This design was run with modified .lib files in place of the original ASAP7 PDK's. Gate delays, capacitances and power were changed (see the excerpt below), so these are not the results of the original ASAP7. The PDK's .lef, .gds and wire RC files are unchanged.

===== src/rtl/vm2002_common_pkg.sv =====
// Shared types and coin values for the vm2002 change controller.
package vm2002_common_pkg;

  typedef enum logic [1:0] {
    NONE    = 2'd0,
    NICKEL  = 2'd1,
    DIME    = 2'd2,
    QUARTER = 2'd3
  } coin_t;

  localparam int unsigned NICKEL_VAL  = 5;
  localparam int unsigned DIME_VAL    = 10;
  localparam int unsigned QUARTER_VAL = 25;

  typedef enum logic [2:0] {
    IDLE,
    SELECT,
    ISSUE,
    DONE,
    SHORT
  } change_state_t;

endpackage


===== src/rtl/vm2002_coin_inventory.sv =====
// Hopper inventory: three saturating coin counters with restock-add and
// single-coin decrement.
module vm2002_coin_inventory
  import vm2002_common_pkg::*;
#(
  parameter int CNT_W = 8
) (
  input  logic             clk,
  input  logic             hrst_n,
  input  logic             restock_en,
  input  coin_t            restock_type,
  input  logic [CNT_W-1:0] restock_count,
  input  logic             dec_en,
  input  coin_t            dec_type,
  output logic [CNT_W-1:0] nickel_cnt,
  output logic [CNT_W-1:0] dime_cnt,
  output logic [CNT_W-1:0] quarter_cnt,
  output logic             nickel_nz,
  output logic             dime_nz,
  output logic             quarter_nz
);

  logic [CNT_W-1:0] nickel_q, nickel_d;
  logic [CNT_W-1:0] dime_q, dime_d;
  logic [CNT_W-1:0] quarter_q, quarter_d;

  function automatic logic [CNT_W-1:0] sat_add(input logic [CNT_W-1:0] a,
                                               input logic [CNT_W-1:0] b);
    logic [CNT_W:0] sum;
    sum = {1'b0, a} + {1'b0, b};
    return sum[CNT_W] ? {CNT_W{1'b1}} : sum[CNT_W-1:0];
  endfunction

  // Restock only happens in IDLE and decrement only in ISSUE, so they never overlap.
  always_comb begin
    nickel_d  = nickel_q;
    dime_d    = dime_q;
    quarter_d = quarter_q;
    if (restock_en) begin
      case (restock_type)
        NICKEL:  nickel_d  = sat_add(nickel_q, restock_count);
        DIME:    dime_d    = sat_add(dime_q, restock_count);
        QUARTER: quarter_d = sat_add(quarter_q, restock_count);
        default: ;
      endcase
    end
    if (dec_en) begin
      case (dec_type)
        NICKEL:  if (nickel_q != '0)  nickel_d  = nickel_q - CNT_W'(1);
        DIME:    if (dime_q != '0)    dime_d    = dime_q - CNT_W'(1);
        QUARTER: if (quarter_q != '0) quarter_d = quarter_q - CNT_W'(1);
        default: ;
      endcase
    end
  end

  always_ff @(posedge clk or negedge hrst_n) begin
    if (!hrst_n) begin
      nickel_q  <= '0;
      dime_q    <= '0;
      quarter_q <= '0;
    end else begin
      nickel_q  <= nickel_d;
      dime_q    <= dime_d;
      quarter_q <= quarter_d;
    end
  end

  assign nickel_cnt  = nickel_q;
  assign dime_cnt    = dime_q;
  assign quarter_cnt = quarter_q;
  assign nickel_nz   = (nickel_q != '0);
  assign dime_nz     = (dime_q != '0);
  assign quarter_nz  = (quarter_q != '0);

endmodule


===== src/rtl/vm2002_change_ctrl.sv =====
// Greedy quarter/dime/nickel change dispenser driving a single coin hopper.
// Optional hopper ack timeout and fault port: define VM2002_HOPPER_TIMEOUT_EN.
//
// state  | meaning
// IDLE   | waiting for start; restock allowed
// SELECT | pick largest coin that fits remaining and is in stock
// ISSUE  | coin_req high until coin_ack (or timeout)
// DONE   | done pulse, balance fully returned
// SHORT  | done pulse with short_change, remaining holds unpaid cents
module vm2002_change_ctrl
  import vm2002_common_pkg::*;
#(
  parameter int AMT_W = 16,
  parameter int CNT_W = 8
`ifdef VM2002_HOPPER_TIMEOUT_EN
  ,
  parameter int ACK_TIMEOUT = 255
`endif
) (
  input  logic             clk,
  input  logic             hrst_n,
  input  logic             start,
  input  logic [AMT_W-1:0] balance,
  input  logic             restock,
  input  logic [1:0]       restock_type,
  input  logic [CNT_W-1:0] restock_count,
  output logic             coin_req,
  output logic [1:0]       coin_type,
  input  logic             coin_ack,
  output logic             busy,
  output logic             done,
  output logic             short_change,
  output logic [AMT_W-1:0] remaining,
  output logic [CNT_W-1:0] nickel_cnt,
  output logic [CNT_W-1:0] dime_cnt,
  output logic [CNT_W-1:0] quarter_cnt
`ifdef VM2002_HOPPER_TIMEOUT_EN
  ,
  output logic             fault
`endif
);

  change_state_t    state_q, state_d;
  logic [AMT_W-1:0] remaining_q, remaining_d;
  coin_t            coin_sel_q, coin_sel_d;
  logic [AMT_W-1:0] coin_val;
  logic             dec_en;
  logic             nickel_nz, dime_nz, quarter_nz;

`ifdef VM2002_HOPPER_TIMEOUT_EN
  localparam int ACK_W = $clog2(ACK_TIMEOUT + 1);
  logic [ACK_W-1:0] ack_cnt_q, ack_cnt_d;
  logic             fault_q, fault_d;
`endif

  vm2002_coin_inventory #(.CNT_W(CNT_W)) u_inventory (
    .clk          (clk),
    .hrst_n       (hrst_n),
    .restock_en   (restock && (state_q == IDLE)),
    .restock_type (coin_t'(restock_type)),
    .restock_count(restock_count),
    .dec_en       (dec_en),
    .dec_type     (coin_sel_q),
    .nickel_cnt   (nickel_cnt),
    .dime_cnt     (dime_cnt),
    .quarter_cnt  (quarter_cnt),
    .nickel_nz    (nickel_nz),
    .dime_nz      (dime_nz),
    .quarter_nz   (quarter_nz)
  );

  always_comb begin
    case (coin_sel_q)
      QUARTER: coin_val = AMT_W'(QUARTER_VAL);
      DIME:    coin_val = AMT_W'(DIME_VAL);
      NICKEL:  coin_val = AMT_W'(NICKEL_VAL);
      default: coin_val = '0;
    endcase
  end

  always_comb begin
    state_d     = state_q;
    remaining_d = remaining_q;
    coin_sel_d  = coin_sel_q;
    dec_en      = 1'b0;
`ifdef VM2002_HOPPER_TIMEOUT_EN
    ack_cnt_d   = '0;
    fault_d     = fault_q;
`endif
    case (state_q)
      IDLE: begin
        if (start) begin
          remaining_d = balance;
          state_d     = SELECT;
`ifdef VM2002_HOPPER_TIMEOUT_EN
          fault_d     = 1'b0;
`endif
        end
      end
      SELECT: begin
        coin_sel_d = NONE;
        if (remaining_q == '0) begin
          state_d = DONE;
        end else if (remaining_q >= AMT_W'(QUARTER_VAL) && quarter_nz) begin
          state_d    = ISSUE;
          coin_sel_d = QUARTER;
        end else if (remaining_q >= AMT_W'(DIME_VAL) && dime_nz) begin
          state_d    = ISSUE;
          coin_sel_d = DIME;
        end else if (remaining_q >= AMT_W'(NICKEL_VAL) && nickel_nz) begin
          state_d    = ISSUE;
          coin_sel_d = NICKEL;
        end else begin
          state_d = SHORT;
        end
      end
      ISSUE: begin
        if (coin_ack) begin
          dec_en      = 1'b1;
          remaining_d = remaining_q - coin_val;
          coin_sel_d  = NONE;
          state_d     = SELECT;
        end
`ifdef VM2002_HOPPER_TIMEOUT_EN
        else if (ack_cnt_q == ACK_W'(ACK_TIMEOUT - 1)) begin
          coin_sel_d = NONE;
          fault_d    = 1'b1;
          state_d    = SHORT;
        end else begin
          ack_cnt_d = ack_cnt_q + ACK_W'(1);
        end
`endif
      end
      DONE:    state_d = IDLE;
      SHORT:   state_d = IDLE;
      default: state_d = IDLE;
    endcase
  end

  always_ff @(posedge clk or negedge hrst_n) begin
    if (!hrst_n) begin
      state_q     <= IDLE;
      remaining_q <= '0;
      coin_sel_q  <= NONE;
`ifdef VM2002_HOPPER_TIMEOUT_EN
      ack_cnt_q   <= '0;
      fault_q     <= 1'b0;
`endif
    end else begin
      state_q     <= state_d;
      remaining_q <= remaining_d;
      coin_sel_q  <= coin_sel_d;
`ifdef VM2002_HOPPER_TIMEOUT_EN
      ack_cnt_q   <= ack_cnt_d;
      fault_q     <= fault_d;
`endif
    end
  end

  // Outputs decode straight from state so an async reset drops coin_req at once.
  assign coin_req     = (state_q == ISSUE);
  assign coin_type    = coin_sel_q;
  assign busy         = (state_q != IDLE);
  assign done         = (state_q == DONE) || (state_q == SHORT);
  assign short_change = (state_q == SHORT);
  assign remaining    = remaining_q;
`ifdef VM2002_HOPPER_TIMEOUT_EN
  assign fault        = fault_q;
`endif

endmodule


===== config.mk =====
export PLATFORM = asap7
export DESIGN_NAME = vm2002_change_ctrl
export DESIGN_NICKNAME = d
export VERILOG_FILES = /design/src/rtl/vm2002_common_pkg.sv /design/src/rtl/vm2002_coin_inventory.sv /design/src/rtl/vm2002_change_ctrl.sv
export SDC_FILE = /design/constraint.sdc
export NUM_CORES = 1
export LEC_CHECK = 0
export BUFFER_PORTS_ARGS = -buffer_cell BUFx2_ASAP7_75t_R
export CAP_MARGIN = 30
export CORE_UTILIZATION = 60
export CORNER = WC
export CTS_BUF_LIST = BUFx8_ASAP7_75t_R
export DETAILED_ROUTE_END_ITERATION = 7
export PLACE_DENSITY = 0.85
export SLEW_MARGIN = 10
export SYNTH_ARGS = -nofsm -noshare
export SYNTH_HDL_FRONTEND = slang
export SYNTH_SLANG_ARGS = --single-unit
export WC_NLDM_LIB_FILES = /design/modified/asap7sc7p5t_AO_RVT_SS_nldm_211120.lib /design/modified/asap7sc7p5t_INVBUF_RVT_SS_nldm_220122.lib /design/modified/asap7sc7p5t_OA_RVT_SS_nldm_211120.lib /design/modified/asap7sc7p5t_SIMPLE_RVT_SS_nldm_211120.lib /design/modified/asap7sc7p5t_SEQ_RVT_SS_nldm_220123.lib

===== constraint.sdc =====
# times in ps, capacitances in fF
create_clock -name clk -period 760 [get_ports clk]
set_clock_uncertainty 5 [all_clocks]
set_input_delay 76 -clock clk [delete_from_list [all_inputs] [get_ports clk]]
set_output_delay 76 -clock clk [all_outputs]
set_load 2 [all_outputs]

===== asap7_excerpts/config.mk =====
# Some lines of asap7/config.mk
# The design's config.mk overrides what is set with ?=.
export DONT_USE_CELLS          = *x1p*_ASAP7* *xp*_ASAP7*
export DONT_USE_CELLS          += SDF* ICG*
export IO_PLACER_H             ?= M4
export IO_PLACER_V             ?= M5
export PLACE_DENSITY ?= 0.60
export MIN_ROUTING_LAYER       ?= M2
export MIN_CLK_ROUTING_LAYER   ?= M4
export MAX_ROUTING_LAYER       ?= M7

===== asap7_excerpts/tech.lef =====
# Some lines of asap7/lef/asap7_tech_1x_201209.lef
LAYER M2
  TYPE ROUTING ;
  DIRECTION HORIZONTAL ;
  WIDTH 0.018 ;
  PITCH 0.045 0.036 ;
END M2
LAYER M3
  TYPE ROUTING ;
  DIRECTION VERTICAL ;
  PITCH 0.036 ;
  WIDTH 0.018 ;
END M3
LAYER M4
  TYPE ROUTING ;
  DIRECTION HORIZONTAL ;
  PITCH 0.048 ;
  WIDTH 0.024 ;
END M4
LAYER M5
  TYPE ROUTING ;
  DIRECTION VERTICAL ;
  PITCH 0.048 ;
  WIDTH 0.024 ;
END M5
LAYER M6
  TYPE ROUTING ;
  DIRECTION HORIZONTAL ;
  PITCH 0.064 ;
  WIDTH 0.032 ;
END M6
LAYER M7
  TYPE ROUTING ;
  DIRECTION VERTICAL ;
  PITCH 0.064 ;
  WIDTH 0.032 ;
  TYPE ROUTING ;
  DIRECTION VERTICAL ;
END M7
# Some lines of asap7/lef/asap7sc7p5t_28_R_1x_220121a.lef
SITE asap7sc7p5t
  CLASS CORE ;
  SIZE 0.054 BY 0.270 ;
END asap7sc7p5t

===== asap7_excerpts/setRC.tcl =====
# Some lines of asap7/setRC.tcl
# Resistance in kohm and capacitance in fF, per um of wire. Final timing uses extracted values instead.
set_layer_rc -layer M2 -resistance 4.62311E-02 -capacitance 1.84542E-01
set_layer_rc -layer M3 -resistance 3.63251E-02 -capacitance 1.53955E-01
set_layer_rc -layer M4 -resistance 2.03083E-02 -capacitance 1.89434E-01
set_layer_rc -layer M5 -resistance 1.93005E-02 -capacitance 1.71593E-01
set_layer_rc -layer M6 -resistance 1.18619E-02 -capacitance 1.76146E-01
set_layer_rc -layer M7 -resistance 1.25311E-02 -capacitance 1.47030E-01
set_wire_rc -signal -resistance 3.23151E-02 -capacitance 1.73323E-01
set_wire_rc -clock -resistance 5.13971E-02 -capacitance 1.44549E-01

===== asap7_excerpts/modified/cells.lib =====
/* modified .lib (not the original values) */
/* An excerpt, not the whole library; the values are the modified ones that the flow read. It holds,
   for a selection of cell families, the type with the most total area after synthesis of run 1.
   Some cells of the worst setup path after synthesis of run 1 are included. Delay tables are given
   for some arcs of that path, cut to the rows and columns near its slews and loads. Where several
   tables fit an arc's edges, the slowest sets its delay; tables that set no delay on this path are
   left out. Further tables are examples, with their first few index points only. All files have the
   units and conditions of the first. Everything else is left out. */
/* /design/modified/asap7sc7p5t_AO_RVT_SS_nldm_211120.lib (modified) */
library (asap7sc7p5t_AO_RVT_SS_nldm_211120) {
  delay_model : table_lookup;
  capacitive_load_unit (1,ff);
  leakage_power_unit : "1pW";
  time_unit : "1ps";
  voltage_unit : "1V";
  input_threshold_pct_fall : 50;
  input_threshold_pct_rise : 50;
  nom_voltage : 0.63;
  output_threshold_pct_fall : 50;
  output_threshold_pct_rise : 50;
  slew_lower_threshold_pct_fall : 10;
  slew_lower_threshold_pct_rise : 10;
  slew_upper_threshold_pct_fall : 90;
  slew_upper_threshold_pct_rise : 90;
  lu_table_template (delay_template_7x7_x1) {
    variable_1 : input_net_transition;
    variable_2 : total_output_net_capacitance;
  }
  power_lut_template (power_template_7x7_x1) {
    variable_1 : input_transition_time;
    variable_2 : total_output_net_capacitance;
  }
  cell (AO21x1_ASAP7_75t_R) {
    area : 0.08748;
    leakage_power () {
      value : 2217.84;
    }
    pin (Y) {
      direction : output;
      function : "(A1 * A2) + (B)";
      timing () {
        related_pin : "A1";
        timing_sense : positive_unate;
        timing_type : combinational;
        cell_rise (delay_template_7x7_x1) {
          index_1 ("5, 10, 20");
          index_2 ("0.72, 1.44, 2.88");
          values ( \
            "19.379, 23.5027, 31.1002", \
            "20.3707, 24.4969, 32.0933", \
            "22.2887, 26.388, 33.9869" \
          );
        }
      }
      internal_power () {
        related_pin : "B";
        when : "(!A1 * !A2)";
        rise_power (power_template_7x7_x1) {
          index_1 ("5, 10, 20");
          index_2 ("0.72, 1.44");
          values ( \
            "0.0520175, 0.0537239", \
            "0.0505107, 0.0522831", \
            "0.0477403, 0.0493086" \
          );
        }
      }
    }
    pin (A1) {
      direction : input;
      capacitance : 0.478491;
    }
    pin (A2) {
      direction : input;
      capacitance : 0.491274;
    }
    pin (B) {
      direction : input;
      capacitance : 0.492101;
    }
  }
}
/* /design/modified/asap7sc7p5t_INVBUF_RVT_SS_nldm_220122.lib (modified) */
library (asap7sc7p5t_INVBUF_RVT_SS_nldm_211120) {
  lu_table_template (delay_template_7x7_x1) {
    variable_1 : input_net_transition;
    variable_2 : total_output_net_capacitance;
  }
  cell (BUFx2_ASAP7_75t_R) {
    area : 0.0729;
    leakage_power () {
      value : 4148.98;
    }
    pin (Y) {
      direction : output;
      function : "A";
      timing () {
        related_pin : "A";
        timing_sense : positive_unate;
        timing_type : combinational;
        cell_rise (delay_template_7x7_x1) {
          index_1 ("5, 10, 20");
          index_2 ("1.44, 2.88, 5.76");
          values ( \
            "23.4308, 28.5166, 37.7908", \
            "25.252, 30.3606, 39.5393", \
            "28.7011, 33.7636, 43.0463" \
          );
        }
      }
    }
    pin (A) {
      direction : input;
      capacitance : 0.44572;
    }
  }
  cell (INVx1_ASAP7_75t_R) {
    area : 0.04374;
    leakage_power () {
      value : 961.735;
    }
    pin (Y) {
      direction : output;
      function : "!A";
    }
    pin (A) {
      direction : input;
      capacitance : 0.54404;
    }
  }
  cell (INVx2_ASAP7_75t_R) {
    area : 0.05832;
    pin (Y) {
      direction : output;
      function : "!A";
      timing () {
        related_pin : "A";
        timing_sense : negative_unate;
        timing_type : combinational;
        cell_fall (delay_template_7x7_x1) {
          index_1 ("80, 160");
          index_2 ("1.44, 2.88, 5.76");
          values ( \
            "27.4493, 37.1648, 51.5347", \
            "36.9388, 50.3227, 70.5256" \
          );
        }
      }
    }
    pin (A) {
      direction : input;
      capacitance : 1.0428;
    }
  }
}
/* /design/modified/asap7sc7p5t_OA_RVT_SS_nldm_211120.lib (modified) */
library (asap7sc7p5t_OA_RVT_SS_nldm_211120) {
  lu_table_template (delay_template_7x7_x1) {
    variable_1 : input_net_transition;
    variable_2 : total_output_net_capacitance;
  }
  cell (OA211x2_ASAP7_75t_R) {
    area : 0.11664;
    leakage_power () {
      value : 2334.51;
    }
    pin (Y) {
      direction : output;
      function : "(A1 * B * C) + (A2 * B * C)";
    }
    pin (A1) {
      direction : input;
      capacitance : 0.438942;
    }
    pin (A2) {
      direction : input;
      capacitance : 0.466961;
    }
    pin (B) {
      direction : input;
      capacitance : 0.353994;
    }
    pin (C) {
      direction : input;
      capacitance : 0.363901;
    }
  }
  cell (OA22x2_ASAP7_75t_R) {
    area : 0.1458;
    pin (Y) {
      direction : output;
      function : "(A1 * B1) + (A1 * B2) + (A2 * B1) + (A2 * B2)";
      timing () {
        related_pin : "B1";
        timing_sense : positive_unate;
        timing_type : combinational;
        when : "(A1 * !A2 * !B2)";
        cell_rise (delay_template_7x7_x1) {
          index_1 ("10, 20");
          index_2 ("1.44, 2.88");
          values ( \
            "38.1265, 44.7881", \
            "41.2036, 47.8538" \
          );
        }
      }
    }
    pin (A1) {
      direction : input;
      capacitance : 0.490344;
    }
    pin (A2) {
      direction : input;
      capacitance : 0.527349;
    }
    pin (B1) {
      direction : input;
      capacitance : 0.446927;
    }
    pin (B2) {
      direction : input;
      capacitance : 0.49794;
    }
  }
}
/* /design/modified/asap7sc7p5t_SIMPLE_RVT_SS_nldm_211120.lib (modified) */
library (asap7sc7p5t_SIMPLE_RVT_SS_nldm_211120) {
  lu_table_template (delay_template_7x7_x1) {
    variable_1 : input_net_transition;
    variable_2 : total_output_net_capacitance;
  }
  power_lut_template (power_template_7x7_x1) {
    variable_1 : input_transition_time;
    variable_2 : total_output_net_capacitance;
  }
  cell (AND2x2_ASAP7_75t_R) {
    area : 0.08748;
    pin (Y) {
      direction : output;
      function : "(A * B)";
      timing () {
        related_pin : "B";
        timing_sense : positive_unate;
        timing_type : combinational;
        cell_fall (delay_template_7x7_x1) {
          index_1 ("10, 20, 40, 80");
          index_2 ("1.44, 2.88");
          values ( \
            "35.2561, 40.7588", \
            "39.4391, 44.939", \
            "47.8645, 53.2637", \
            "60.8999, 66.7949" \
          );
        }
      }
    }
    pin (A) {
      direction : input;
      capacitance : 0.545945;
    }
    pin (B) {
      direction : input;
      capacitance : 0.598273;
    }
  }
  cell (AND3x1_ASAP7_75t_R) {
    area : 0.08748;
    leakage_power () {
      value : 2080.76;
    }
    pin (Y) {
      direction : output;
      function : "(A * B * C)";
    }
    pin (A) {
      direction : input;
      capacitance : 0.669375;
    }
    pin (B) {
      direction : input;
      capacitance : 0.623582;
    }
    pin (C) {
      direction : input;
      capacitance : 0.622618;
    }
  }
  cell (MAJx2_ASAP7_75t_R) {
    area : 0.13122;
    leakage_power () {
      value : 3255.69;
    }
    pin (Y) {
      direction : output;
      function : "(A * B) + (A * C) + (B * C)";
      timing () {
        related_pin : "C";
        timing_sense : positive_unate;
        timing_type : combinational;
        when : "(A * !B)";
        cell_rise (delay_template_7x7_x1) {
          index_1 ("10, 20, 40, 80");
          index_2 ("1.44, 2.88");
          values ( \
            "41.3692, 48.4171", \
            "44.8714, 51.9179", \
            "51.2549, 58.262", \
            "61.5893, 68.8013" \
          );
        }
      }
    }
    pin (A) {
      direction : input;
      capacitance : 0.539204;
    }
    pin (B) {
      direction : input;
      capacitance : 1.01484;
    }
    pin (C) {
      direction : input;
      capacitance : 0.856142;
    }
  }
  cell (NAND2x1_ASAP7_75t_R) {
    area : 0.08748;
    leakage_power () {
      value : 1713.43;
    }
    pin (Y) {
      direction : output;
      function : "(!A) + (!B)";
      timing () {
        related_pin : "A";
        timing_sense : negative_unate;
        timing_type : combinational;
        cell_rise (delay_template_7x7_x1) {
          index_1 ("5, 10");
          index_2 ("0.72, 1.44, 2.88");
          values ( \
            "12.077, 15.9064, 23.4039", \
            "13.4035, 17.2658, 24.7945" \
          );
        }
      }
    }
    pin (A) {
      direction : input;
      capacitance : 0.952646;
    }
    pin (B) {
      direction : input;
      capacitance : 0.952177;
    }
  }
  cell (NOR2x1_ASAP7_75t_R) {
    area : 0.08748;
    leakage_power () {
      value : 2502.18;
    }
    pin (Y) {
      direction : output;
      function : "(!A * !B)";
      timing () {
        related_pin : "A";
        timing_sense : negative_unate;
        timing_type : combinational;
        cell_rise (delay_template_7x7_x1) {
          index_1 ("5, 10");
          index_2 ("0.72, 1.44");
          values ( \
            "11.0163, 14.6899", \
            "12.3057, 16.0065" \
          );
        }
      }
    }
    pin (A) {
      direction : input;
      capacitance : 1.16585;
    }
    pin (B) {
      direction : input;
      capacitance : 1.18501;
    }
  }
  cell (OR3x1_ASAP7_75t_R) {
    area : 0.08748;
    leakage_power () {
      value : 1225.77;
    }
    pin (Y) {
      direction : output;
      function : "(A) + (B) + (C)";
      timing () {
        related_pin : "A";
        timing_sense : positive_unate;
        timing_type : combinational;
        cell_rise (delay_template_7x7_x1) {
          index_1 ("5, 10");
          index_2 ("0.72, 1.44");
          values ( \
            "17.3257, 21.7149", \
            "18.8964, 23.3072" \
          );
        }
      }
    }
    pin (A) {
      direction : input;
      capacitance : 0.730408;
    }
    pin (B) {
      direction : input;
      capacitance : 0.679501;
    }
    pin (C) {
      direction : input;
      capacitance : 0.680194;
    }
  }
  cell (TIEHIx1_ASAP7_75t_R) {
    area : 0.04374;
    leakage_power () {
      value : 1.50093;
    }
    pin (H) {
      direction : output;
      function : "1";
    }
  }
  cell (XNOR2x2_ASAP7_75t_R) {
    area : 0.16038;
    leakage_power () {
      value : 3476.76;
    }
    pin (Y) {
      direction : output;
      function : "(A * B) + (!A * !B)";
      timing () {
        related_pin : "B";
        timing_sense : negative_unate;
        timing_type : combinational;
        when : "!A";
        cell_fall (delay_template_7x7_x1) {
          index_1 ("20, 40, 80");
          index_2 ("1.44, 2.88");
          values ( \
            "67.7013, 74.4749", \
            "74.2521, 81.0368", \
            "83.6025, 90.348" \
          );
        }
      }
      internal_power () {
        related_pin : "B";
        when : "!A";
        rise_power (power_template_7x7_x1) {
          index_1 ("5, 10, 20");
          index_2 ("1.44, 2.88, 5.76");
          values ( \
            "0.330202, 0.334913, 0.339473", \
            "0.32718, 0.331792, 0.33637", \
            "0.324199, 0.328838, 0.333439" \
          );
        }
      }
    }
    pin (A) {
      direction : input;
      capacitance : 1.06459;
    }
    pin (B) {
      direction : input;
      capacitance : 1.01337;
    }
  }
}
/* /design/modified/asap7sc7p5t_SEQ_RVT_SS_nldm_220123.lib (modified) */
library (asap7sc7p5t_SEQ_RVT_SS_nldm_220123) {
  lu_table_template (delay_template_7x7) {
    variable_1 : input_net_transition;
    variable_2 : total_output_net_capacitance;
  }
  power_lut_template (passive_power_template_7x1) {
    variable_1 : input_transition_time;
  }
  cell (DFFASRHQNx1_ASAP7_75t_R) {
    area : 0.37908;
    leakage_power () {
      value : 6166.76;
    }
    pin (QN) {
      direction : output;
      function : "IQN";
      timing () {
        related_pin : "CLK";
        timing_sense : non_unate;
        timing_type : rising_edge;
        cell_rise (delay_template_7x7) {
          index_1 ("5, 10");
          index_2 ("2.88, 5.76");
          values ( \
            "125.161, 153.947", \
            "127.552, 156.336" \
          );
        }
      }
    }
    pin (CLK) {
      direction : input;
      capacitance : 0.533798;
      internal_power () {
        when : "(!D * !RESETN * !SETN * !QN)";
        rise_power (passive_power_template_7x1) {
          index_1 ("5, 10");
          values ( \
            "0.131606, 0.130632" \
          );
        }
      }
    }
    pin (D) {
      direction : input;
      capacitance : 0.649208;
    }
    pin (RESETN) {
      direction : input;
      capacitance : 0.865951;
    }
    pin (SETN) {
      direction : input;
      capacitance : 1.26248;
    }
    ff (IQN,IQNN) {
      clear : "!SETN";
      clocked_on : "CLK";
      next_state : "!D";
      preset : "!RESETN";
    }
  }
}

# results with the modified .lib
== After elaboration in Yosys (flattened, before gate mapping) ==
Cells that the tools add are included.

* Add/subtract/negate cells: 7
* Magnitude comparators: 3
* Eq/ne operators: 12
* Mux-type cells: 37
* Reductions and logical operators: 16

{| class="wikitable"
|+ Operators with widths
! kind !! number
|-
| two-way mux 8 bit || 18
|-
| two-way mux 16 bit || 2
|-
| one-hot mux 16 bit (2 select lines) || 1
|-
| adder 8 x 8 -> 9 bit || 3
|-
| nonzero test 8 bit || 3
|-
| subtractor 8 x 1 -> 8 bit (second input constant) || 3
|-
| two-way mux 3 bit || 6
|-
| greater-or-equal comparator 16 x 3 -> 1 bit (second input constant) || 1
|-
| greater-or-equal comparator 16 x 4 -> 1 bit (second input constant) || 1
|-
| greater-or-equal comparator 16 x 5 -> 1 bit (second input constant) || 1
|-
| logical NOT 16 bit || 1
|-
| subtractor 16 bit || 1
|-
| one-hot mux 5 bit (3 select lines) || 1
|-
| one-hot mux 3 bit (3 select lines) || 1
|-
| equality test 2 bit (second input constant) || 4
|-
| two-way mux 2 bit || 4
|-
| equality test 3 x 2 -> 1 bit (second input constant) || 2
|-
| equality test 2 x 1 -> 1 bit (second input constant) || 2
|-
| logical AND 1 bit || 4
|-
| one-hot mux 2 bit (2 select lines) || 1
|-
| AND reduction 2 bit || 2
|-
| nonzero test 2 bit || 2
|-
| equality test 3 x 1 -> 1 bit (second input constant) || 1
|-
| equality test 3 bit (second input constant) || 1
|-
| other kinds (7) || 9
|}

* Register bits after elaboration: 45
* Input bits: 31
* Output and inout port bits: 46
* Logic and storage cells: 81

== Logic depth before layout (Yosys ltp) ==
Gate-level depths: netlist of run 1.

* Depth after elaboration: 7
* Mapped depth: 11
* Depth with buffers taken out: 10

== By module ==
Synthesis of run 1 repeated with hierarchy kept, for this count alone.

* Cell total of the unflattened synthesis: 551
* Area total of the unflattened synthesis: 67.039 µm²

{| class="wikitable"
|+ Modules (own cells, without submodules)
! module !! times used !! cells each !! area an instance (µm²) !! seq. area each (µm²)
|-
| vm2002_coin_inventory || 1 || 343 || 41.363 || 9.098
|-
| vm2002_change_ctrl || 1 || 208 || 25.675 || 7.961
|}

== Worst setup path after synthesis of run 1 ==
No wires, ideal clock.

* Path type: reg-to-reg
* From: register u_inventory.quarter_q[0] (netlist: u_inventory.quarter_cnt[0])
* To: register u_inventory.quarter_q[4] (netlist: u_inventory.quarter_cnt[4])
* Library setup time: 44.9 ps
* Arrival time: 597.0 ps
* Required time: 710.1 ps
* Setup slack: 113.1 ps
* Cell stages (with the launch flop): 10
* Period minus slack after synthesis: 646.9 ps
* Cell sequence: DFFASRHQNx1 -> INVx2 -> AND2x2 -> FAx1 -> MAJx2 -> MAJx2 -> XNOR2x2 -> AND2x2 -> XNOR2x2 -> OA22x2

* Word-level cells in the longest chain between the ends: 7

{| class="wikitable"
|+ Ends and longest elaborated chain
! element !! RTL line !! source
|-
| start, declared || vm2002_coin_inventory.sv:25 || <nowiki>logic [CNT_W-1:0] quarter_q, quarter_d;</nowiki>
|-
| start signal, assigned || vm2002_coin_inventory.sv:65 || <nowiki>quarter_q <= quarter_d;</nowiki>
|-
| adder 8 x 8 -> 9 bit || vm2002_coin_inventory.sv:30 || <nowiki>sum = {1'b0, a} + {1'b0, b};</nowiki>
|-
| two-way mux 8 bit || vm2002_coin_inventory.sv:31 || <nowiki>return sum[CNT_W] ? {CNT_W{1'b1}} : sum[CNT_W-1:0];</nowiki>
|-
| two-way mux 8 bit || vm2002_coin_inventory.sv:40 || <nowiki>case (restock_type)</nowiki>
|-
| two-way mux 8 bit || vm2002_coin_inventory.sv:39 || <nowiki>if (restock_en) begin</nowiki>
|-
| two-way mux 8 bit || vm2002_coin_inventory.sv:51 || <nowiki>QUARTER: if (quarter_q != '0) quarter_d = quarter_q - CNT_W'(1);</nowiki>
|-
| two-way mux 8 bit || vm2002_coin_inventory.sv:48 || <nowiki>case (dec_type)</nowiki>
|-
| two-way mux 8 bit (*) || vm2002_coin_inventory.sv:47 || <nowiki>if (dec_en) begin</nowiki>
|-
| named net u_inventory.quarter_d[4] || vm2002_coin_inventory.sv:25 ||
|}

Mark *: on every way through the listed nets, which the timed path passes. The rest lies on a longest branch.
A chain may end at the register's enable or synchronous reset.

== Final worst setup path of run 1 ==
Same ends and word-level chain as after synthesis.

== The excerpt's cells in the synthesized netlist of run 1 ==
{| class="wikitable"
|+ Cells by type
! cell !! number !! area (µm²)
|-
| DFFASRHQNx1 || 45 || 17.059
|-
| XNOR2x2 || 28 || 4.491
|-
| AO21x1 || 36 || 3.149
|-
| INVx1 || 72 || 3.149
|-
| NAND2x1 || 35 || 3.062
|-
| AND3x1 || 26 || 2.274
|-
| MAJx2 || 16 || 2.100
|-
| OR3x1 || 23 || 2.012
|-
| OA211x2 || 17 || 1.983
|-
| BUFx2 || 27 || 1.968
|-
| AND2x2 || 21 || 1.837
|-
| OA22x2 || 6 || 0.875
|-
| NOR2x1 || 8 || 0.700
|-
| INVx2 || 11 || 0.642
|-
| TIEHIx1 || 1 || 0.044
|-
| other types (36) || 180 || 23.022
|-
| total || 552 || 68.366
|}

== Slew, load and delay along the worst setup path after synthesis of run 1 ==
No wires, ideal clock.

* Path type: reg-to-reg
* Launch clock arrival: 0.0 ps

{| class="wikitable"
|+ Arc by arc
! cell !! arc !! edge in and out !! input slew (ps) !! fanout !! output load (fF) !! arc delay (ps)
|-
| DFFASRHQNx1 || CLK -> QN || rise -> rise || 0.0 || 4 || 3.37 || 127.6
|-
| INVx2 || A -> Y || rise -> fall || 88.6 || 6 || 4.82 || 48.7
|-
| AND2x2 || B -> Y || fall -> fall || 52.4 || 1 || 1.35 || 51.6
|-
| FAx1 || CI -> CON || fall -> rise || 18.7 || 2 || 2.02 || 58.4
|-
| MAJx2 || B -> Y || rise -> rise || 116.5 || 2 || 1.38 || 77.2
|-
| MAJx2 || C -> Y || rise -> rise || 26.7 || 1 || 1.01 || 44.9
|-
| XNOR2x2 || B -> Y || rise -> fall || 22.9 || 1 || 0.60 || 64.7
|-
| AND2x2 || B -> Y || fall -> fall || 17.8 || 1 || 0.91 || 36.5
|-
| XNOR2x2 || B -> Y || fall -> rise || 16.8 || 1 || 0.45 || 51.1
|-
| OA22x2 || B1 -> Y || rise -> rise || 15.9 || 1 || 0.65 || 36.3
|}

* Arrival time: 597.0 ps
* Required time: 710.1 ps
* Setup slack: 113.1 ps

# results with the modified .lib
==> impl_metrics.tcl, run 1 <==
set metrics [dict create \
    outcome "completed" \
    cts_max_level 2 \
    finalCritPeriodShare 0.8706 \
    min_path_cells 2 \
    synth-seq-area-share 0.2495 \
    yosys_warnings 1 \
    synth_top_flop_cell "DFFASRHQNx1" \
    path_clk_slew_ps 27 \
    cts_inserted_buffers 5 \
    slew_headroom 0.2063 \
    num_io_pins 77 \
    drt-total-wl_um 1456 \
    slew_violations 0 \
    fin_crit_ps 661.6 \
    drcViolationCount 0 \
    grt-ovfl-total 0 \
    die_h_um 12.67 \
    p_sw_mw 0.2129 \
    synth_cell_types 51 \
    cts_hold_buf 0 \
    worstHoldStart "coin_ack" \
    drtAntennaViolNets 0 \
    internal_power_mw 0.1815 \
    fmax_mhz 1511 \
    hold-path-endpoint "state_q[1]" \
    power_mw 0.3955 \
    critPathMaxStageDelay_ps 144 \
    r2r_slack_ps 98 \
    cp_max_fo 6 \
    ys_ff_latch 45 \
    die_x_um 12.67 \
    tightestPinTransition_ps 254.0 \
    dieArea_um2 160.6 \
    antenna_cells 0 \
    std_cell_rows 39 \
    path_cells "INVx2, AND2x2, FAx1, MAJx2, MAJx2, XNOR2x2, AND2x2, XNOR2x2, OA22x2" \
    area_delta_synth_final_pct 10.07 \
    drt-initial-drc-count 160 \
    final_common_cell "BUFx2" \
    final-setup-viol-count 0 \
    fin_tns_setup_ps 0 \
    avgSynthCellArea_um2 0.1239 \
    drv_cap 0 \
    start_kind "register" \
    power.density_nw_per_um2 5256 \
    start_util 0.6103 \
    clock_power_share 0.085 \
    clock-sinks 45 \
    cts_buffer_depth 2 \
    dp.final_hpwl_um 1119 \
    wire_per_inst_um 2.036 \
    seqPwrFrac 0.234 \
    vias 5414 \
    cp.required_ps 789 \
    cts_tree "done" \
    hold_path_class "input port to register" \
    grtUsageTotal 0.1080 \
    worstReg2RegEnd "u_inventory.quarter_cnt[4]" \
    crit_path_end_kind "register" \
    synth_cells 552 \
    nNetsFinal 672 \
    routabilityCongestion 0.5922 \
    postCtsSetupBuffers 0 \
    cp_slowest_cell "DFFASRHQNx1" \
    crit_arrival_ps 691 \
    clk_latency_ps 68 \
    ctsResizeCount 0 \
    core-area_um2 112.0 \
    power_leakage_nw 1124 \
    syn_area_um2 68.37 \
    hold_viol_final 0 \
    irDropWorstVdd_uv 2931 \
    drive_above_1_share 0.3940 \
    grt_start_max_net_pins 46 \
    synthArstFlopShare 1.000 \
    port_buffers 76 \
    via_per_inst 7.572 \
    final_cell_mix "BUFx2, INVx1, DFFASRHQNx1, TIEHIx1, AO21x1" \
    switching_share 0.5384 \
    cts_root_buf "BUFx8" \
    path_class "register to register" \
    first_global_vias 4947 \
    pwr-share-comb 0.681 \
    grt_pass1_wl_um 2324 \
    utilization 0.6717 \
    drt_pass1_iterations 4 \
    reg2reg_from "u_inventory.quarter_cnt[0]" \
    rsz0062_at_grt "false" \
    rr_worst_depth 9 \
]
==> per-stage QoR <==
step                hold WS (ps)  setup WS, ps  instance area, µm²  cells
finish                     17.09         98.35               75.25    715
global route               13.09         86.40               75.25    715
CTS                        15.27         99.48               75.25    715
detailed placement         92.65         100.0               74.21    708
global placement           94.35         111.8               74.21    708
floorplan                  34.56         113.1               70.29    596
==> layer usage <==
| metal | GRT usage | vias to the layer above | wire (µm) |
|---|---|---|---|
| M1 | - | 2006 | - |
| M2 | 0.2485 | 2933 | 489 |
| M3 | 0.2200 | 406 | 732 |
| M4 | 0.02871 | 69 | 180 |
| M5 | 0.03016 | 0 | 54 |
| M6 | 0 | 0 | 0 |
| M7 | 0 | - | 0 |
==> power by group through the flow <==
stage | logic, mW | registers (mW) | clock network, mW
CTS | 0.268 | 0.0921 | 0.0339
floorplan | 0.252 | 0.0731 | 0
detailed placement | 0.267 | 0.0928 | 0
global route | 0.282 | 0.0946 | 0.0358
finish | 0.269 | 0.0925 | 0.0338
global placement | 0.263 | 0.0916 | 0
==> state kept, by name, summed over array words and instances (netlist names) <==
| register | cells |
|---|---|
| state_q | 3 |
| remaining | 16 |
| u_inventory.dime_cnt | 8 |
| u_inventory.nickel_cnt | 8 |
| coin_type | 2 |
| u_inventory.quarter_cnt | 8 |
==> logic make-up after synthesis <==
logic type               share of synthesized area
buffers and inverters                       0.1303
AND/OR/NAND/NOR                             0.2214
XOR/XNOR                                   0.09213
other                                    0.0006398
flip-flops                                  0.2495
AO/OA/AOI/OAI                               0.2634
adder cells (fa/ha/maj)                    0.04265
==> critical path: cells and delay by family (launching register included) <==
family,cells,cell delay (ps)
AO/OA/AOI/OAI,1,38
buffers and inverters,1,46
AND/OR/NAND/NOR,2,89
adder cells (fa/ha/maj),3,188
XOR/XNOR,2,118
flip-flops,1,144
==> worst max path at each step <==
stage / from / to / slack (ps) / depth (start not counted)
after floorplan: u_inventory.quarter_cnt[0] / u_inventory.quarter_cnt[4] / 113 / 9
final: u_inventory.quarter_cnt[0] / u_inventory.quarter_cnt[4] / 98 / 9
after global routing: u_inventory.quarter_cnt[0] / u_inventory.quarter_cnt[4] / 86 / 9
after detailed placement: u_inventory.quarter_cnt[0] / u_inventory.quarter_cnt[4] / 100 / 9
after global placement: u_inventory.quarter_cnt[0] / u_inventory.quarter_cnt[4] / 112 / 9
after CTS: u_inventory.quarter_cnt[0] / u_inventory.quarter_cnt[4] / 99 / 9
==> synthesized netlist by cell type, types with 4 or more instances <==
master | n | area (µm²)
XOR2x2 | 8 | 1.283
OAI21x1 | 11 | 1.283
FAx1 | 4 | 0.8165
NAND2x1 | 35 | 3.062
BUFx6f | 9 | 1.312
BUFx2 | 27 | 1.968
AO22x1 | 5 | 0.6561
AO32x1 | 11 | 1.283
OR3x1 | 23 | 2.012
AOI21x1 | 14 | 1.633
NOR2x1 | 8 | 0.6998
INVx2 | 11 | 0.6415
OA21x2 | 18 | 1.837
AND2x2 | 21 | 1.837
AND2x4 | 7 | 1.021
DFFASRHQNx1 | 45 | 17.06
XNOR2x2 | 28 | 4.491
AND3x1 | 26 | 2.274
INVx1 | 72 | 3.149
OR2x2 | 5 | 0.4374
BUFx3 | 15 | 1.312
AOI22x1 | 8 | 1.166
OA211x2 | 17 | 1.983
AND4x1 | 16 | 1.633
MAJx2 | 16 | 2.100
OA22x2 | 6 | 0.8748
AO221x1 | 9 | 1.312
AO21x1 | 36 | 3.149
==> cell type report <==
class	count	area (µm²)
clock buffers	5	0.8748
clock inverters	2	0.1604
fillers	599	36.77
inverters	85	3.966
multi-input cells	367	42.35
flip-flops and latches	45	17.06
well taps	78	2.274
tie cells	45	1.968
repair buffers	88	6.590
(Power assumes the default switching activity.)
==> run 2, diff against run 1 <==
BUFFER_PORTS_ARGS = not set   (was -buffer_cell BUFx2_ASAP7_75t_R)
CORE_UTILIZATION = 66   (was 60)
DONT_BUFFER_PORTS = 1   (was not set)
PLACE_DENSITY = 0.86   (was 0.85)
# results with the modified .lib
==> impl_metrics.tcl, run 2 (same netlist as run 1, synthesis figures left out) <==
set metrics [dict create \
    rsz0062_at_grt "false" \
    r2r_slack_ps 80 \
    port_buffers 0 \
    outcome "completed" \
    antenna_cells 0 \
    nNetsFinal 598 \
    via_per_inst 7.981 \
    drive_above_1_share 0.3144 \
    grt_start_max_net_pins 46 \
    utilization 0.6922 \
    cp_max_fo 6 \
    pre_cts_ws_ps 88.17 \
    crit_end "u_inventory.quarter_cnt[5]" \
    path_clk_slew_ps 28 \
    dieArea_um2 148.3 \
    worst_slack_ps 80.26 \
    drtAntennaViolNets 0 \
    path_buf_inv 1 \
    die_h_um 12.18 \
    cts_buffer_depth 2 \
    path_class "register to register" \
    start_kind "register" \
    drt-initial-drc-count 146 \
    dp_cells 627 \
    crit_path_end_kind "register" \
    grtUsageTotal 0.1136 \
    area_delta_synth_final_pct 2.132 \
    clock-sinks 45 \
    power_leakage_nw 953.3 \
    path_cells "INVx1, FAx1, MAJx2, OA21x2, OR3x1, AO21x1, NAND2x1, OA33x2, AO21x1" \
    power_mw 0.3742 \
    finalCritPeriodShare 0.8944 \
    cp.required_ps 787 \
    die_x_um 12.18 \
    final_cell_mix "INVx1, DFFASRHQNx1, TIEHIx1, AO21x1, NAND2x1" \
    tightestPinTransition_ps 192.4 \
    routabilityCongestion 0.5783 \
    worstReg2RegEnd "u_inventory.quarter_cnt[5]" \
    cts_inserted_buffers 5 \
    postCtsSetupBuffers 0 \
    slew_headroom 0.3986 \
    wl_m2_um 448 \
    hold_path_class "input port to register" \
    drt_pass1_iterations 4 \
    power.density_nw_per_um2 5359 \
    clk_latency_ps 68 \
    wire_per_inst_um 2.177 \
    cts_hold_buf 3 \
    m3_wirelength_um 685 \
    fin_crit_ps 679.7 \
    grt-ovfl-total 0 \
    wl_m4_um 194 \
    fill_cells 544 \
    fmax_mhz 1471 \
    drcViolationCount 0 \
    cp.depth 9 \
    crit_top_cell "AO21x1" \
    drv_cap 0 \
    dp.final_hpwl_um 1079 \
    fin_tns_setup_ps 0 \
    start_util 0.6777 \
    std_cell_rows 37 \
    num_io_pins 77 \
    final_area_um2 69.82 \
    crit_start "u_inventory.quarter_cnt[1]" \
    slew_violations 0 \
    cts_max_level 2 \
    crit_arrival_ps 707 \
    rr_worst_depth 9 \
    core-area_um2 100.9 \
    whs_ps 1.950 \
    cts_root_buf "BUFx8" \
    largest_reg_flops 16 \
    critPathMaxStageDelay_ps 147 \
    cp_slowest_cell "DFFASRHQNx1" \
    irDropWorstVdd_uv 2604 \
    cts_tree "done" \
    place_area_um2 68.47 \
    final-setup-viol-count 0 \
    vias 5084 \
    final_common_cell "INVx1" \
    reg2reg_from "u_inventory.quarter_cnt[1]" \
    drt-total-wl_um 1387 \
    first_global_vias 4649 \
    grt_pass1_wl_um 2227 \
    fin_cells 637 \
    cp_top_family "adder cells" \
    hold_viol_final 0 \
]
run 2: cell count changes in the layout (fill, tap and decap cells not counted), sizes merged:
cell / before / now
BUF: 93 / 19
run 2: worst register-to-register path, delay by kind of cell, from the launching register on:
family / cells / stage delay [ps]
adders and majority gates: 2 / 167
and+or+nand+nor: 2 / 74
DFF: 1 / 147
buffers and inverters: 1 / 87
AOI/OAI and AO/OA: 4 / 164
run 2: metal layers:
| layer | GRT usage | share of wire |
|---|---|---|
| M2 | 0.2471 | 0.32 |
| M7 | 0 | 0 |
| M4 | 0.04063 | 0.14 |
| M6 | 0 | 0 |
| M3 | 0.2351 | 0.49 |
| M5 | 0.03234 | 0.042 |
run 2: worst min-delay path by stage:
stage	depth (start not counted)	from	slack (ps)	end
after detailed placement	0	hrst_n	36	u_inventory.dime_cnt[2]
after CTS	2	restock_count[0]	2	u_inventory.dime_cnt[0]
after floorplan	0	hrst_n	35	coin_type[0]
after global placement	0	hrst_n	36	u_inventory.dime_cnt[1]
final	2	restock_count[0]	2	u_inventory.dime_cnt[0]
after global routing	2	restock_count[0]	3	u_inventory.dime_cnt[0]
run 2: cell type report:
| type | instances | area [µm²] | area share |
|---|---|---|---|
| Multi-Input combinational cell | 367 | 42.35 | 0.6066 |
| Sequential cell | 45 | 17.06 | 0.2443 |
| Inverter | 85 | 3.966 | 0.05680 |
| Tap cell | 74 | 2.158 | 0.03090 |
| Tie cell | 45 | 1.968 | 0.02819 |
| Timing Repair Buffer | 14 | 1.283 | 0.01838 |
| Clock buffer | 5 | 0.8748 | 0.01253 |
| Clock inverter | 2 | 0.1604 | 0.002297 |
run 2: power breakdown:
part	total [mW]	switching [mW]	leakage, nW	internal, mW
clock	0.0337	0.0215	39.7	0.0122
combinational	0.247	0.145	724	0.101
sequential	0.0936	0.0378	190	0.0556
total	0.374	0.204	953	0.169
==> run 3, diff against run 2 <==
CORE_UTILIZATION = 50   (was 66)
PLACE_DENSITY = 0.69   (was 0.86)
SLEW_MARGIN = 20   (was 10)
# results with the modified .lib
==> impl_metrics.tcl, run 3 (same netlist as run 1, synthesis figures left out) <==
set metrics [dict create \
    outcome "completed" \
    multi_input_area_um2 42.35 \
    wl_m2_um 515 \
    irDropWorstVdd_uv 1748 \
    core-area_um2 135.4 \
    r2r_slack_ps 87 \
    crit_path_end_kind "register" \
    m3_wirelength_um 743 \
    finalCritPeriodShare 0.8861 \
    hold_viol_final 0 \
    cts_tree "done" \
    final_cell_mix "INVx1, DFFASRHQNx1, TIEHIx1, AO21x1, NAND2x1" \
    whs_ps 7.586 \
    start_kind "register" \
    die_h_um 13.69 \
    fin_crit_ps 673.5 \
    cts_hold_buf 4 \
    fin_tns_setup_ps 0 \
    antenna_cells 0 \
    std_cell_rows 43 \
    drt-initial-drc-count 142 \
    slew_headroom 0.4376 \
    via_per_inst 7.656 \
    drcViolationCount 0 \
    routabilityCongestion 0.5474 \
    power_leakage_nw 967.3 \
    min_path_cells 2 \
    drv_cap 0 \
    grt_pass1_wl_um 2270 \
    register_area_um2 17.06 \
    hold_path_class "input port to register" \
    grt_start_max_net_pins 46 \
    final_common_cell "INVx1" \
    cts_buffer_depth 2 \
    port_buffers 0 \
    slew_violations 0 \
    postCtsSetupBuffers 0 \
    clock-sinks 45 \
    crit_arrival_ps 705 \
    largest_reg_flops 16 \
    num_io_pins 77 \
    dieArea_um2 187.5 \
    power.density_nw_per_um2 5342 \
    area_delta_synth_final_pct 3.092 \
    die_x_um 13.69 \
    vias 4992 \
    drt_pass1_iterations 4 \
    cts_inserted_buffers 5 \
    drt-total-wl_um 1432 \
    hold-path-endpoint "state_q[1]" \
    fill_cells 715 \
    wire_per_inst_um 2.196 \
    dp.final_hpwl_um 1105 \
    grt-ovfl-total 0 \
    nNetsFinal 600 \
    path_clk_slew_ps 28 \
    drive_above_1_share 0.3163 \
    clk_latency_ps 70 \
    cp_max_fo 6 \
    cts_root_buf "BUFx8" \
    rsz0062_at_grt "false" \
    grtUsageTotal 0.09147 \
    rr_worst_depth 9 \
    cp.required_ps 791 \
    first_global_vias 4601 \
    fmax_mhz 1485 \
    start_util 0.5048 \
    worstReg2RegEnd "u_inventory.quarter_cnt[4]" \
    power_mw 0.3765 \
    path_class "register to register" \
    pre_cts_ws_ps 86.18 \
    reg2reg_from "u_inventory.quarter_cnt[0]" \
    final-setup-viol-count 0 \
    cts_max_level 2 \
    drtAntennaViolNets 0 \
    worst_slack_ps 86.54 \
    tightestPinTransition_ps 180.0 \
    worstHoldStart "coin_ack" \
    wl_m4_um 130 \
]
run 3: cell types whose count changed in the layout (fill, tap and decap cells not counted):
cell / previous run / this run
INVx2: 12 / 11
INVx5: 2 / 3
BUFx3: 11 / 10
BUFx4f: 0 / 2
BUFx2: 2 / 3
INVx1: 72 / 73
run 3: critical path: stages (launching register included):
cell         delay (ps)
DFFASRHQNx1         144
INVx2                54
AND2x2               55
FAx1                 63
MAJx2                80
MAJx2                46
XNOR2x2              66
AND2x2               37
XNOR2x2              52
OA22x2               38
run 3: power breakdown:
part	internal, mW	leakage (nW)	total, mW	switching (mW)
clock	0.0127	41.6	0.0357	0.0230
combinational	0.102	736	0.248	0.146
sequential	0.0556	190	0.0926	0.0368
total	0.170	967	0.377	0.205
run 3: how the worst max path moves through the flow:
stage                                     startpoint                    endpoint  slack, ps  cells after the start
after floorplan           u_inventory.quarter_cnt[0]  u_inventory.quarter_cnt[4]        113                      9
after global placement    u_inventory.quarter_cnt[0]  u_inventory.quarter_cnt[4]         97                      9
after detailed placement  u_inventory.quarter_cnt[0]  u_inventory.quarter_cnt[4]         86                      9
after CTS                 u_inventory.quarter_cnt[0]  u_inventory.quarter_cnt[4]         87                      9
after global routing      u_inventory.quarter_cnt[1]  u_inventory.quarter_cnt[5]         67                      9
final                     u_inventory.quarter_cnt[0]  u_inventory.quarter_cnt[4]         87                      9
run 3: cell type report:
class / count / area share
multi-input combinational: 367 / 0.6010
sequential: 45 / 0.2420
inverter: 85 / 0.05627
tap: 86 / 0.03558
tie: 45 / 0.02793
timing repair buffer: 16 / 0.02131
clock buffer: 5 / 0.01241
clock inverter: 3 / 0.003517
run 3: through the flow:
stage,instance area [µm²],std cells,utilization
5_1_grt,70.48,652,0.5205
3_3_place_gp,68.73,638,0.5075
3_5_place_dp,68.96,640,0.5093
6_report,70.48,652,0.5205
2_1_floorplan,70.29,596,-
4_1_cts,70.48,652,0.5205
run 3: layer usage:
metal,global-route usage,vias up,part of all wire
M4,0.03018,41,0.091
M3,0.1947,282,0.52
M2,0.1944,2807,0.36
M7,0,-,0
M5,0.02455,0,0.029
M1,-,1862,-
M6,0,0,0
